<file path="config.mk">
export PLATFORM = ihp-sg13g2
export DESIGN_NAME = serial_frame_rx_flat
export DESIGN_NICKNAME = d
export VERILOG_FILES = /design/src/rtl/serial_link_pkg.sv /design/src/rtl/serial_frame_rx_if.sv /design/src/rtl/sipo_shift_reg.sv /design/src/rtl/serial_frame_rx.sv /design/src/flat_wrapper.sv
export SDC_FILE = /design/constraint.sdc
export NUM_CORES = 1
export LEC_CHECK = 0
export ABC_AREA = 1
export ABC_CLOCK_PERIOD_IN_PS = 1300
export BUFFER_PORTS_ARGS = -buffer_cell sg13g2_buf_2
export CAP_MARGIN = 20
export CORE_MARGIN = 20
export CORE_UTILIZATION = 39
export CTS_CLUSTER_SIZE = 6
export DETAILED_ROUTE_END_ITERATION = 10
export GPL_TIMING_DRIVEN = 0
export PLACE_DENSITY = 0.59
export RECOVER_POWER = 50
export SYNTH_ARGS = -nofsm -noshare
export SYNTH_HDL_FRONTEND = slang
export SYNTH_SLANG_ARGS = --single-unit
export TNS_END_PERCENT = 1
</file>
<file path="constraint.sdc">
create_clock -name clk -period 1.3 [get_ports clk]
set_input_delay 0.13 -clock clk [delete_from_list [all_inputs] [get_ports clk]]
set_output_delay 0.13 -clock clk [all_outputs]
set_load 0.02 [all_outputs]
</file>
<file path="src/rtl/serial_link_pkg.sv">
// -----------------------------------------------------------------------------
// serial_link_pkg
//   Definitions shared by both ends of the serial link.
//   - frame_state_t : frame-level states used by the receiver
//   - IDLE_LEVEL    : line level between frames and for the stop bit
//   - START_LEVEL   : line level of the start bit
// -----------------------------------------------------------------------------
package serial_link_pkg;

  typedef enum logic [2:0] {
    WAIT_IDLE = 3'd0,
    IDLE      = 3'd1,
    DATA      = 3'd2,
    PARITY    = 3'd3,
    STOP      = 3'd4
  } frame_state_t;

  localparam logic IDLE_LEVEL  = 1'b1;
  localparam logic START_LEVEL = 1'b0;

endpackage

</file>
<file path="src/rtl/serial_frame_rx_if.sv">
// -----------------------------------------------------------------------------
// serial_frame_rx_if
//   Signal bundle between the serial receiver and its environment.
//   master : the receiver (samples sdi/rx_ready/ovr_clr, drives the word port
//            and the status flags)
//   slave  : the environment (drives the line and the consumer handshake)
//   Signals: sdi, rx_ready, ovr_clr, rx_data[DATA_W], rx_valid, par_err,
//            frm_err, overrun, busy
// -----------------------------------------------------------------------------
interface serial_frame_rx_if #(
  parameter int DATA_W = 4
);

  logic              sdi;
  logic              rx_ready;
  logic              ovr_clr;
  logic [DATA_W-1:0] rx_data;
  logic              rx_valid;
  logic              par_err;
  logic              frm_err;
  logic              overrun;
  logic              busy;

  modport master (
    input  sdi, rx_ready, ovr_clr,
    output rx_data, rx_valid, par_err, frm_err, overrun, busy
  );

  modport slave (
    output sdi, rx_ready, ovr_clr,
    input  rx_data, rx_valid, par_err, frm_err, overrun, busy
  );

endinterface

</file>
<file path="src/rtl/sipo_shift_reg.sv">
// -----------------------------------------------------------------------------
// sipo_shift_reg
//   Serial-in / parallel-out shift register. New bits enter at the LSB, so the
//   first bit shifted in ends up at the MSB after W shifts.
//   Ports: clk (rising edge), clr (async clear, active-high),
//          shift_en (shift this cycle), sdi (serial in), q[W] (parallel out)
// -----------------------------------------------------------------------------
module sipo_shift_reg #(
  parameter int W = 4
) (
  input  logic         clk,
  input  logic         clr,
  input  logic         shift_en,
  input  logic         sdi,
  output logic [W-1:0] q
);

  logic [W-1:0] sr_r;

  // shift storage: clear asynchronously, shift in one bit when enabled
  always_ff @(posedge clk or posedge clr) begin
    if (clr) begin
      sr_r <= {W{1'b0}};
    end else if (shift_en) begin
      sr_r <= {sr_r[W-2:0], sdi};
    end else begin
      sr_r <= sr_r;
    end
  end

  assign q = sr_r;

endmodule

</file>
<file path="src/rtl/serial_frame_rx.sv">
// -----------------------------------------------------------------------------
// serial_frame_rx
//   Receive end of the serial link. Deserialises an MSB-first frame
//   (start, DATA_W data bits, optional parity, stop) at one bit per clock,
//   checks parity and stop, and offers the word on a valid/ready port.
//   Ports: clk (rising edge), clr (async reset, active-high),
//          bus (serial_frame_rx_if.master):
//            sdi in, rx_ready in, ovr_clr in,
//            rx_data out, rx_valid out, par_err out, frm_err out (pulse),
//            overrun out (sticky), busy out
// -----------------------------------------------------------------------------
module serial_frame_rx
  import serial_link_pkg::*;
#(
  parameter int DATA_W     = 4,
  parameter bit PARITY_EN  = 1'b1,
  parameter bit PARITY_ODD = 1'b0
) (
  input  logic                clk,
  input  logic                clr,
  serial_frame_rx_if.master   bus
);

  localparam int              CNT_W    = $clog2(DATA_W);
  localparam logic [CNT_W-1:0] LAST_BIT = CNT_W'(DATA_W - 1);

  frame_state_t      state_r;
  frame_state_t      state_s;
  logic [CNT_W-1:0]  cnt_r;
  logic [DATA_W-1:0] sr_s;
  logic              perr_r;

  logic              shift_en_s;
  logic              cnt_clr_s;
  logic              par_sample_s;
  logic              deliver_s;
  logic              frame_bad_s;

  logic              take_s;
  logic              accept_s;
  logic              drop_s;

  logic [DATA_W-1:0] rx_data_r;
  logic              rx_valid_r;
  logic              par_err_r;
  logic              frm_err_r;
  logic              overrun_r;
  logic              busy_r;

  // 1 when data plus received parity bit disagree with the configured parity
  function automatic logic par_mismatch(input logic [DATA_W-1:0] d, input logic p);
    return (((^d) ^ p) != PARITY_ODD);
  endfunction

  sipo_shift_reg #(.W(DATA_W)) u_sipo (
    .clk      (clk),
    .clr      (clr),
    .shift_en (shift_en_s),
    .sdi      (bus.sdi),
    .q        (sr_s)
  );

  // frame state register
  always_ff @(posedge clk or posedge clr) begin
    if (clr) begin
      state_r <= WAIT_IDLE;
    end else begin
      state_r <= state_s;
    end
  end

  // next-state logic; start detection in IDLE is level based, so a stop bit
  // followed directly by a start bit begins the next frame without a gap
  always_comb begin
    state_s = state_r;
    case (state_r)
      WAIT_IDLE: begin
        if (bus.sdi == IDLE_LEVEL) state_s = IDLE;
        else                       state_s = WAIT_IDLE;
      end
      IDLE: begin
        if (bus.sdi == START_LEVEL) state_s = DATA;
        else                        state_s = IDLE;
      end
      DATA: begin
        if (cnt_r != LAST_BIT) state_s = DATA;
        else if (PARITY_EN)    state_s = PARITY;
        else                   state_s = STOP;
      end
      PARITY: begin
        state_s = STOP;
      end
      STOP: begin
        // a low stop bit means we are out of step: wait for the line to idle
        if (bus.sdi == IDLE_LEVEL) state_s = IDLE;
        else                       state_s = WAIT_IDLE;
      end
      default: begin
        state_s = WAIT_IDLE;
      end
    endcase
  end

  // per-state control strobes
  always_comb begin
    shift_en_s   = 1'b0;
    cnt_clr_s    = 1'b0;
    par_sample_s = 1'b0;
    deliver_s    = 1'b0;
    frame_bad_s  = 1'b0;
    case (state_r)
      IDLE: begin
        if (bus.sdi == START_LEVEL) cnt_clr_s = 1'b1;
        else                        cnt_clr_s = 1'b0;
      end
      DATA: begin
        shift_en_s = 1'b1;
      end
      PARITY: begin
        par_sample_s = 1'b1;
      end
      STOP: begin
        if (bus.sdi == IDLE_LEVEL) deliver_s   = 1'b1;
        else                       frame_bad_s = 1'b1;
      end
      default: begin
        shift_en_s = 1'b0;
      end
    endcase
  end

  // data bit counter, restarted by each start bit
  always_ff @(posedge clk or posedge clr) begin
    if (clr) begin
      cnt_r <= {CNT_W{1'b0}};
    end else if (cnt_clr_s) begin
      cnt_r <= {CNT_W{1'b0}};
    end else if (shift_en_s) begin
      cnt_r <= cnt_r + CNT_W'(1);
    end else begin
      cnt_r <= cnt_r;
    end
  end

  // parity status of the frame in flight; the shift register already holds
  // every data bit while the parity bit is on the line
  always_ff @(posedge clk or posedge clr) begin
    if (clr) begin
      perr_r <= 1'b0;
    end else if (par_sample_s) begin
      perr_r <= par_mismatch(sr_s, bus.sdi);
    end else begin
      perr_r <= perr_r;
    end
  end

  // a held word leaves the slot when consumed; a new word may replace it in
  // the same cycle, otherwise a new word arriving at a full slot is dropped
  assign take_s   = rx_valid_r & bus.rx_ready;
  assign accept_s = deliver_s & (~rx_valid_r | bus.rx_ready);
  assign drop_s   = deliver_s & rx_valid_r & ~bus.rx_ready;

  // output word slot and status flags
  always_ff @(posedge clk or posedge clr) begin
    if (clr) begin
      rx_data_r  <= {DATA_W{1'b0}};
      rx_valid_r <= 1'b0;
      par_err_r  <= 1'b0;
      frm_err_r  <= 1'b0;
      overrun_r  <= 1'b0;
      busy_r     <= 1'b0;
    end else begin
      if (accept_s) begin
        rx_data_r  <= sr_s;
        par_err_r  <= perr_r & PARITY_EN;
        rx_valid_r <= 1'b1;
      end else if (take_s) begin
        rx_valid_r <= 1'b0;
      end else begin
        rx_valid_r <= rx_valid_r;
      end
      // setting wins over a simultaneous clear request
      if (drop_s) begin
        overrun_r <= 1'b1;
      end else if (bus.ovr_clr) begin
        overrun_r <= 1'b0;
      end else begin
        overrun_r <= overrun_r;
      end
      frm_err_r <= frame_bad_s;
      busy_r    <= (state_s != IDLE);
    end
  end

  assign bus.rx_data  = rx_data_r;
  assign bus.rx_valid = rx_valid_r;
  assign bus.par_err  = par_err_r;
  assign bus.frm_err  = frm_err_r;
  assign bus.overrun  = overrun_r;
  assign bus.busy     = busy_r;

endmodule

</file>
<file path="src/flat_wrapper.sv">
// flat-port wrapper written by rule: the top's interface ports become plain ports
module serial_frame_rx_flat import serial_link_pkg::*;
#(
  parameter int DATA_W     = 4,
  parameter bit PARITY_EN  = 1'b1,
  parameter bit PARITY_ODD = 1'b0
)
  (clk, clr, bus_sdi, bus_rx_ready, bus_ovr_clr, bus_rx_data, bus_rx_valid, bus_par_err, bus_frm_err, bus_overrun, bus_busy);
  serial_frame_rx_if #(.DATA_W(DATA_W)) bus_i ();
  input  logic clk;
  input  logic clr;
  input wire logic [$bits(bus_i.sdi)-1:0] bus_sdi;
  input wire logic [$bits(bus_i.rx_ready)-1:0] bus_rx_ready;
  input wire logic [$bits(bus_i.ovr_clr)-1:0] bus_ovr_clr;
  output wire logic [$bits(bus_i.rx_data)-1:0] bus_rx_data;
  output wire logic [$bits(bus_i.rx_valid)-1:0] bus_rx_valid;
  output wire logic [$bits(bus_i.par_err)-1:0] bus_par_err;
  output wire logic [$bits(bus_i.frm_err)-1:0] bus_frm_err;
  output wire logic [$bits(bus_i.overrun)-1:0] bus_overrun;
  output wire logic [$bits(bus_i.busy)-1:0] bus_busy;
  assign bus_i.sdi = bus_sdi;
  assign bus_i.rx_ready = bus_rx_ready;
  assign bus_i.ovr_clr = bus_ovr_clr;
  assign bus_rx_data = bus_i.rx_data;
  assign bus_rx_valid = bus_i.rx_valid;
  assign bus_par_err = bus_i.par_err;
  assign bus_frm_err = bus_i.frm_err;
  assign bus_overrun = bus_i.overrun;
  assign bus_busy = bus_i.busy;
  serial_frame_rx #(.DATA_W(DATA_W), .PARITY_EN(PARITY_EN), .PARITY_ODD(PARITY_ODD)) u_core (.clk(clk), .clr(clr), .bus(bus_i));
endmodule
</file>
After elaboration in Yosys (flattened, before gate mapping)
Cells that the tools add are included.
{"block": "totals", "ff_bits": 19, "input_bits": 5, "out_inout_bits": 9, "wordCells": 48}
{"block": "classes", "addsub": 1, "n_eq_ne": 6, "n_mux": 17, "n_bitwise": 8, "n_reduce_logical": 6}
{"operator": "2-to-1 mux 1 bit", "n": 13}
{"operator": "case mux 3 bit (4 select lines)", "n": 1}
{"operator": "== test 3 x 2 -> 1 bit (second input constant)", "n": 2}
{"operator": "2-to-1 mux 2 bit", "n": 3}
{"operator": "nonzero test 2 bit", "n": 3}
{"operator": "AND 1 bit", "n": 4}
{"operator": "parity 4 bit", "n": 1}
{"operator": "== test 3 x 1 -> 1 bit (second input constant)", "n": 1}
{"operator": "== test 3 bit (second input constant)", "n": 1}
{"operator": "zero test 3 bit", "n": 1}
{"operator": "!= test 3 x 1 -> 1 bit (second input constant)", "n": 1}
{"operator": "adder 2 x 1 -> 2 bit (second input constant)", "n": 1}
{"operator": "!= test 2 bit (second input constant)", "n": 1}
{"operator": "inverter 1 bit", "n": 2}
{"operator": "OR reduction 2 bit", "n": 1}
{"operator": "OR 1 bit", "n": 1}
{"operator": "bitwise XOR 1 bit", "n": 1}

Logic depth before layout (Yosys ltp)
Gate-level depths: netlist (run 1).
{"block": "depth", "ltp_word": 5, "ltp_mapped": 8, "ltp_nobuf": 8}

By module
Synthesis (run 1) repeated with hierarchy kept, for this count alone.
{"block": "unflattened", "hier_cells": 88, "hier_area_um2": 1535.0}
{"mod": "serial_frame_rx", "instances": 1, "cells_each": 70, "area_per_inst_um2": 1206.6}
{"mod": "sipo_shift_reg", "instances": 1, "cells_each": 18, "area_per_inst_um2": 328.4}

Worst setup path before layout (run 1)
No wires, ideal clock.
{"block": "synth_timing", "kind": "register to register", "startpoint": "register u_core.state_r[1]", "endpoint": "register u_core.state_r[0]", "t_arrival_ns": 0.751, "t_required_ns": 1.182, "slack_ns": 0.431, "path_stages_with_launch": 7, "path_buffers": 0, "period_less_slack_ns": 0.869, "cell_sequence": "dfrbpq_1 > inv_4 > nor3_2 > inv_2 > nor2b_2 > and2_1 > nand2b_1"}
{"block": "synth_between", "elab_chain_cells": 3}
{"item": "from (decl)", "line_no": "serial_frame_rx.sv:27", "source": "frame_state_t state_r;"}
{"item": "from (signal assigned)", "line_no": "serial_frame_rx.sv:68", "source": "state_r <= state_s;"}
{"item": "== test 3 bit / zero test 3 bit (equally long branches)", "line_no": "serial_frame_rx.sv:76", "source": "case (state_r)"}
{"item": "OR reduction 2 bit (no source line)"}
{"item": "case mux 3 bit (4 select lines) (*)", "line_no": "serial_frame_rx.sv:76"}
{"item": "net u_core.state_s[0]", "line_no": "serial_frame_rx.sv:28", "source": "frame_state_t state_s;"}
Mark *: on every way through the listed nets, which the timed path passes. The rest lies on a longest branch.
A chain may end at the register's enable or synchronous reset.

Worst setup path in the final report (run 1)
Ends and elaborated chain as after synthesis.

==> summary.md, run 1 <==
| Metric | Value |
|---|---|
| Status | completed |
| H-tree depth | 2 |
| Worst-path clk slew | 60 ps |
| Max cap viols | 0 |
| Pre-CTS WS | 303 ps |
| Clock latency on the worst-skew pair | 200 ps |
| Net load switching power | 475 µW |
| Grt peak-use layer | Metal2 |
| Mean Syn Cell Area | 17.5 µm² |
| Startpoint types | flop |
| Final max-slew violation count | 0 |
| Metal3 usage | 5.48% |
| CTS tree | done |
| DR pass1 iterations | 2 |
| Crit-path max cell delay | 260 ps |
| Synthesized instance count | 88 |
| Clock power frac | 11.1% |
| # diodes | 0 |
| Post-synth top cells | 21 x nand2_1, 19 x dfrbpq_1, 11 x inv_1, 10 x o21ai_1, 5 x nand2b_1 |
| Slew @ Worst Pin | 257 ps |
| Post-synthesis cell type count | 20 |
| Top cell type's share of synthesized area | 60.5% |
| Layout Nets | 117 |
| Fmax achieved | 979 MHz |
| CTS Buf Count | 5 |
| Min-Delay Path Class | primary input to flop |
| Power Density | 1060 nW/µm² |
| Critical-path cell list | inv_4, nor3_2, buf_1, inv_2, nor2b_2, and2_1, nand2b_1 |
| Power Internal | 1360 µW |
| Crit path required time | 1390 ps |
| Via count | 622 |
| Setup repair bufs after CTS | 0 |
| Initial antenna violation count | 0 |
| I/O Buffers | 12 |
| Effective utilization at floorplan | 43.5% |
| Sw Ratio | 25.8% |
| Placeable Area | 3540 µm² |
| Syn nets | 93 |
| Tapcells | 0 |
| Lkg Pwr | 0.120 µW |
| Setup_tns | 0 ps |
| Hpwl dp | 1710 µm |
| Final min period | 1020 ps |
| Vias in the first global route | 650 |
| DRT antenna net count | 0 |
| Final setup vio count | 0 |
| Crit Path Class | flop to flop |
| Routed vias/inst | 5.60 |
| Maximum root-to-sink buffer count | 2 |
| Placer Congestion | 0.477 |
| Final period utilization | 78.5% |
| Residual DRC count | 0 |
| Die Height | 103 µm |
| Cell taking the most area after synthesis | dfrbpq_1 |
| Synth area leaders | dfrbpq_1 60%, nand2_1 9.9%, o21ai_1 5.9%, inv_1 3.9%, nand2b_1 2.9% |
| Post-CTS resize count | 0 |
| Share of cells above drive strength 1 | 19.8% |
| Root Driver | buf_2 |
| Post-synth top flop | dfrbpq_1 |
| Cell Rows | 15 |
| Metal2 usage | 8.73% |
| Post-Syn Area | 1540 µm² |
| Final Hold Vio Count | 0 |
| WL per Instance | 20.4 µm |
| RSZ-0062 raised after global routing | false |
| Pins over their fanout limit | 0 |
| Die Width | 103 µm |
| Most frequent cell after synthesis | nand2_1 |
| Slowest cell on crit path | dfrbpq_1 |
| First-pass GRT wire length | 3790 µm |
| Syn-to-layout area delta | 12.5% |
| Grt Metal4 use | 0% |
| Final wirelength | 2270 µm |
| Skew final | 6.57 ps |
| Max-slew headroom | 89.8% |
| Sequential share of power | 64.3% |
| GRT Util Overall | 3.45% |
| Seq/Total Area, Yosys | 60.5% |
| Sinks on Clock Net | 19 |
| 1st-iter DRT viols | 38 |
| Grt total ovfl | 0 |
| WP data arrival | 1110 ps |
| Ys Warns | 1 |
| Largest net degree at the start of global routing | 9 |
| Max VDD drop | 0.00344 V |
| CP Max Fanout | 8 |
| Hold-fix buffers at CTS | 0 |
| Combinational Power Share | 24.6% |
| Ports | 14 |
| Register bit total from synthesis | 19 |
| CP Capture Type | flop |
| Area of the die | 10600 µm² |
| Final setup margin | 279 ps |
-- per-stage QoR --
step                hold WS, ps  total power [µW]  std cells  area, µm²  utilization [%]
floorplan                   211              1510         88       1540                -
global placement            277              1640        100       1650             46.6
detailed placement          276              1660        105       1680             47.6
CTS                        69.4              1860        111       1730             49.0
global route               54.1              1960        111       1730             48.9
finish                     69.9              1840        111       1730             48.9
-- power groups by stage --
stage,logic (µW),clock network [µW],registers (µW)
after floorplan,274,0,1240
after global routing,526,233,1200
after detailed placement,459,0,1200
after CTS,463,209,1190
after global placement,443,0,1190
final,453,204,1180
-- cell usage in the layout, fill, tap and decap left out --
cell type	instances
buf_1	7
nor4_2	1
and2_1	1
nor2b_2	1
xor2_1	2
nand3_1	3
buf_2	15
a21oi_1	1
nand2b_1	5
inv_2	1
nand2_1	21
inv_4	1
o21ai_1	10
nor3_2	1
xnor2_1	1
buf_8	1
nor2_1	2
inv_1	12
nor4_1	2
buf_4	1
dfrbpq_1	19
nor3_1	3
-- final timing paths --
check	from	slack [ps]	cells past startpoint	end
worst max-delay path	u_core.state_r[1]$_DFF_PP0_	280	7	u_core.state_r[0]$_DFF_PP0_
worst min-delay path	bus_sdi	70	2	u_core.bus.frm_err$_DFF_PP0_
worst max register to register	u_core.state_r[1]$_DFF_PP0_	280	7	u_core.state_r[0]$_DFF_PP0_
worst min register to register	u_core.bus.par_err$_DFFE_PP0P_	300	2	u_core.bus.par_err$_DFFE_PP0P_
max in group asynchronous	clr	720	4	u_core.bus.overrun$_DFFE_PP0P_
min in group asynchronous	clr	270	3	u_core.state_r[1]$_DFF_PP0_
-- final cells by class --
type / instances / area [µm²]
timing repair buffer: 17 / 142
buffer: 2 / 38.1
inverter: 13 / 78.0
fill: 215 / 1810
multi-input combinational: 54 / 492
clock inverter: 1 / 5.44
sequential: 19 / 931
clock buffer: 5 / 45.4
-- state kept, by name, indices dropped and copies added, names as in the netlist --
register,cells
u_core.bus.rx_data,4
u_core.u_sipo.q,4
u_core.state_r,3
u_core.cnt_r,2
u_core.bus.busy,1
u_core.bus.frm_err,1
u_core.bus.overrun,1
u_core.bus.par_err,1
u_core.bus.rx_valid,1
u_core.perr_r,1
-- per-layer routing --
layer | wire length [µm] | share of wire (%)
Metal3 | 1030 | 46
Metal4 | 26 | 1.1
Metal2 | 1210 | 53
Metal5 | 0 | 0
-- worst max-delay path, delay by kind of cell (launching register included) --
family | cells | cell delay, ps
buf+inv | 3 | 300
flops | 1 | 260
simple gates | 4 | 340
-- kinds of logic (layout without fill, tap and decap cells) --
| family | Yosys count | in the layout | share of synthesized area (%) |
|---|---|---|---|
| compound gates | 11 | 11 | 6.49 |
| xor+xnor | 3 | 3 | 2.83 |
| buf+inv | 15 | 38 | 7.55 |
| flops | 19 | 19 | 60.5 |
| simple gates | 40 | 40 | 22.6 |
Note: power is estimated with default switching activity, not from simulation.
==> run 2: changes to the inputs <==
--- a/config.mk
+++ b/config.mk
@@ -6,7 +6,7 @@
 export NUM_CORES = 1
 export LEC_CHECK = 0
 export ABC_AREA = 1
-export ABC_CLOCK_PERIOD_IN_PS = 1300
+export ABC_CLOCK_PERIOD_IN_PS = 900
 export BUFFER_PORTS_ARGS = -buffer_cell sg13g2_buf_2
 export CAP_MARGIN = 20
 export CORE_MARGIN = 20
@@ -14,7 +14,7 @@
 export CTS_CLUSTER_SIZE = 6
 export DETAILED_ROUTE_END_ITERATION = 10
 export GPL_TIMING_DRIVEN = 0
-export PLACE_DENSITY = 0.59
+export PLACE_DENSITY = 0.61
 export RECOVER_POWER = 50
 export SYNTH_ARGS = -nofsm -noshare
 export SYNTH_HDL_FRONTEND = slang
==> constraint.sdc (replaced) <==
create_clock -name clk -period 0.9 [get_ports clk]
set_input_delay 0.09 -clock clk [delete_from_list [all_inputs] [get_ports clk]]
set_output_delay 0.09 -clock clk [all_outputs]
set_load 0.02 [all_outputs]
==> summary.md, run 2 (synthesized netlist as in run 1, its figures left out) <==
| Metric | Value |
|---|---|
| Vias in the first global route | 676 (+4.0%) |
| Lkg Pwr | 0.114 µW (-5.1%) |
| Largest net degree at the start of global routing | 9 (unchanged) |
| CP Capture Type | flop |
| Setup_tns | 0 ps (unchanged) |
| RSZ-0062 raised after global routing | true |
| Crit path required time | 980 ps (-410 ps) |
| Slew @ Worst Pin | 281 ps (+23.9 ps) |
| CP Max Fanout | 8 (unchanged) |
| Die Height | 103 µm (unchanged) |
| Final Hold Vio Count | 0 (unchanged) |
| Crit Path Class | flop to flop |
| Power Density | 1510 nW/µm² (+42%) |
| Routed vias/inst | 5.41 (-3.5%) |
| CTS tree | done |
| Crit-path max cell delay | 200 ps (-60 ps) |
| WP data arrival | 970 ps (-140 ps) |
| Critical path depth | 7 (unchanged) |
| Min Hold Slack | 32.7 ps (-37.2 ps) |
| Placeable Area | 3540 µm² (unchanged) |
| Final max-slew violation count | 0 (unchanged) |
| First-pass GRT wire length | 3940 µm (+3.8%) |
| Worst r2r dst | u_core.state_r[0]$_DFF_PP0_ |
| Maximum root-to-sink buffer count | 2 (unchanged) |
| Worst-path clk slew | 60 ps (about the same) |
| Area of the die | 10600 µm² (unchanged) |
| Reg2reg path depth | 7 (unchanged) |
| WL Metal4 | 21 µm (-19%) |
| Via count | 638 (+2.6%) |
| Clock latency on the worst-skew pair | 190 ps (about the same) |
| DR pass1 iterations | 3 (+1) |
| CP bufs+invs | 3 (unchanged) |
| Min-Delay Path Class | primary input to flop |
| Max cap viols | 0 (unchanged) |
| Startpoint types | flop |
| Final period utilization | 99.1% (+21 points) |
| Effective utilization at floorplan | 43.5% (unchanged) |
| H-tree depth | 2 (unchanged) |
| Commonest non-fill, non-tap cell in the layout | nand2_1 |
| Pwr Total | 2760 µW (+50%) |
| CP top delay family | simple AND/OR/NAND/NOR gates |
| # diodes | 0 (unchanged) |
| Critical-path cell list | buf_4, nor3_2, buf_8, inv_2, nor2b_2, and2_1, nand2b_1 |
| Grt total ovfl | 0 (unchanged) |
| Syn-to-layout area delta | 19.1% |
| Residual DRC count | 0 (unchanged) |
| Initial antenna violation count | 0 (unchanged) |
| Metal3 WL | 1120 µm (+8.1%) |
| DRT antenna net count | 0 (unchanged) |
| Max-slew headroom | 88.8% (-0.95 points) |
| Fmax achieved | 1120 MHz (+15%) |
| Tapcells | 0 (unchanged) |
| Hold-fix buffers at CTS | 0 (unchanged) |
| Layout Nets | 124 (+6.0%) |
| Status | completed |
| 1st-iter DRT viols | 26 (-32%) |
| Skew final | 3.60 ps (-2.97 ps) |
| # fillers | 214 (-0.47%) |
| Most frequent cells in the layout | 21 x nand2_1, 17 x buf_2, 16 x dfrbpq_1 |
| Placer Congestion | 0.473 (-0.98%) |
| GRT Util Overall | 3.52% (+0.069 points) |
| Final min period | 892 ps (-129 ps) |
| Cell Rows | 15 (unchanged) |
| I/O Buffers | 12 (unchanged) |
| Ports | 14 (unchanged) |
| Die Width | 103 µm (unchanged) |
| Worst R2R Setup Slack | 8 ps (-270 ps) |
| Pins over their fanout limit | 0 (unchanged) |
| Sinks on Clock Net | 19 (unchanged) |
| Setup crit start | u_core.state_r[2]$_DFF_PP0_ |
| Pre-CTS WS | -120 ps (-423 ps) |
| Final wirelength | 2460 µm (+8.3%) |
| Root Driver | buf_2 |
| WL per Instance | 20.8 µm (+1.9%) |
| Share of cells above drive strength 1 | 26.3% (+6.5 points) |
| Slowest cell on crit path | dfrbpq_2 |
| Final setup vio count | 0 (unchanged) |
| Final setup margin | 8.39 ps (-271 ps) |
| Hpwl dp | 1800 µm (+5.4%) |
| Worst r2r src | u_core.state_r[2]$_DFF_PP0_ |
| CTS Buf Count | 5 (unchanged) |
| Wl on Metal2 | 1320 µm (+9.1%) |
| Setup crit end | u_core.state_r[0]$_DFF_PP0_ |
| Max VDD drop | 0.0110 V (+220%) |
-- run 2: cell types whose count changed in the layout (fill, tap and decap cells not counted) --
cell,previous run,this run
buf_1,7,9
buf_8,1,3
buf_2,15,17
inv_1,12,11
dfrbpq_1,19,16
dfrbpq_2,0,3
buf_4,1,2
inv_2,1,2
-- run 2: worst reg2reg max path: cells and delay by family, from the launching register on --
family | cells | stage delay, ps
flip-flops | 1 | 200
buffers and inverters | 3 | 230
AND/OR/NAND/NOR | 4 | 350
-- run 2: layer usage --
layer   track usage [%]  vias to the layer above  part of all wire (%)
Metal5                0                        -                     0
Metal4                0                        0                  0.86
Metal3             5.62                        2                    45
Metal2             8.87                      284                    54
Metal1                -                      352                     -
-- run 2: per-stage QoR --
step,instances,util [%],area [µm²]
after CTS,115,50.7,1790
after global routing,118,51.8,1830
final,118,51.8,1830
after detailed placement,105,47.6,1680
after global placement,100,46.6,1650
after floorplan,88,-,1540
-- run 2: cell type report --
type                       instances  area, µm²  area share [%]
buffer                             2       38.1            2.08
clock buffer                       5       45.4            2.48
clock inverter                     1       5.44           0.297
inverter                          13       79.8            4.36
multi-input combinational         54        492            26.8
sequential                        19        936            51.1
timing repair buffer              24        236            12.9
-- run 2: worst min path at each step --
stage | end | startpoint | cells after the start | slack (ps)
final | u_core.bus.frm_err$_DFF_PP0_ | bus_sdi | 2 | 30
after floorplan | u_core.bus.overrun$_DFFE_PP0P_ | bus_ovr_clr | 1 | 170
after CTS | u_core.bus.frm_err$_DFF_PP0_ | bus_sdi | 2 | 30
after detailed placement | u_core.bus.frm_err$_DFF_PP0_ | bus_sdi | 2 | 230
after global routing | u_core.bus.frm_err$_DFF_PP0_ | bus_sdi | 2 | 20
after global placement | u_core.bus.frm_err$_DFF_PP0_ | bus_sdi | 2 | 240
-- run 2: repair_timing --
| item | 4_1_cts | 5_1_grt |
|---|---|---|
| gates resized for setup | 8 | 2 |
| gates cloned | 0 | 0 |
| setup buffers | 4 | 3 |
| pin swaps | 3 | 3 |
| setup endpoints to repair | 7 | 7 |
-- run 2: power breakdown --
group | internal, µW | switching (µW)
combinational | 348 | 405
clock | 114 | 176
sequential | 1580 | 139
total | 2040 | 720
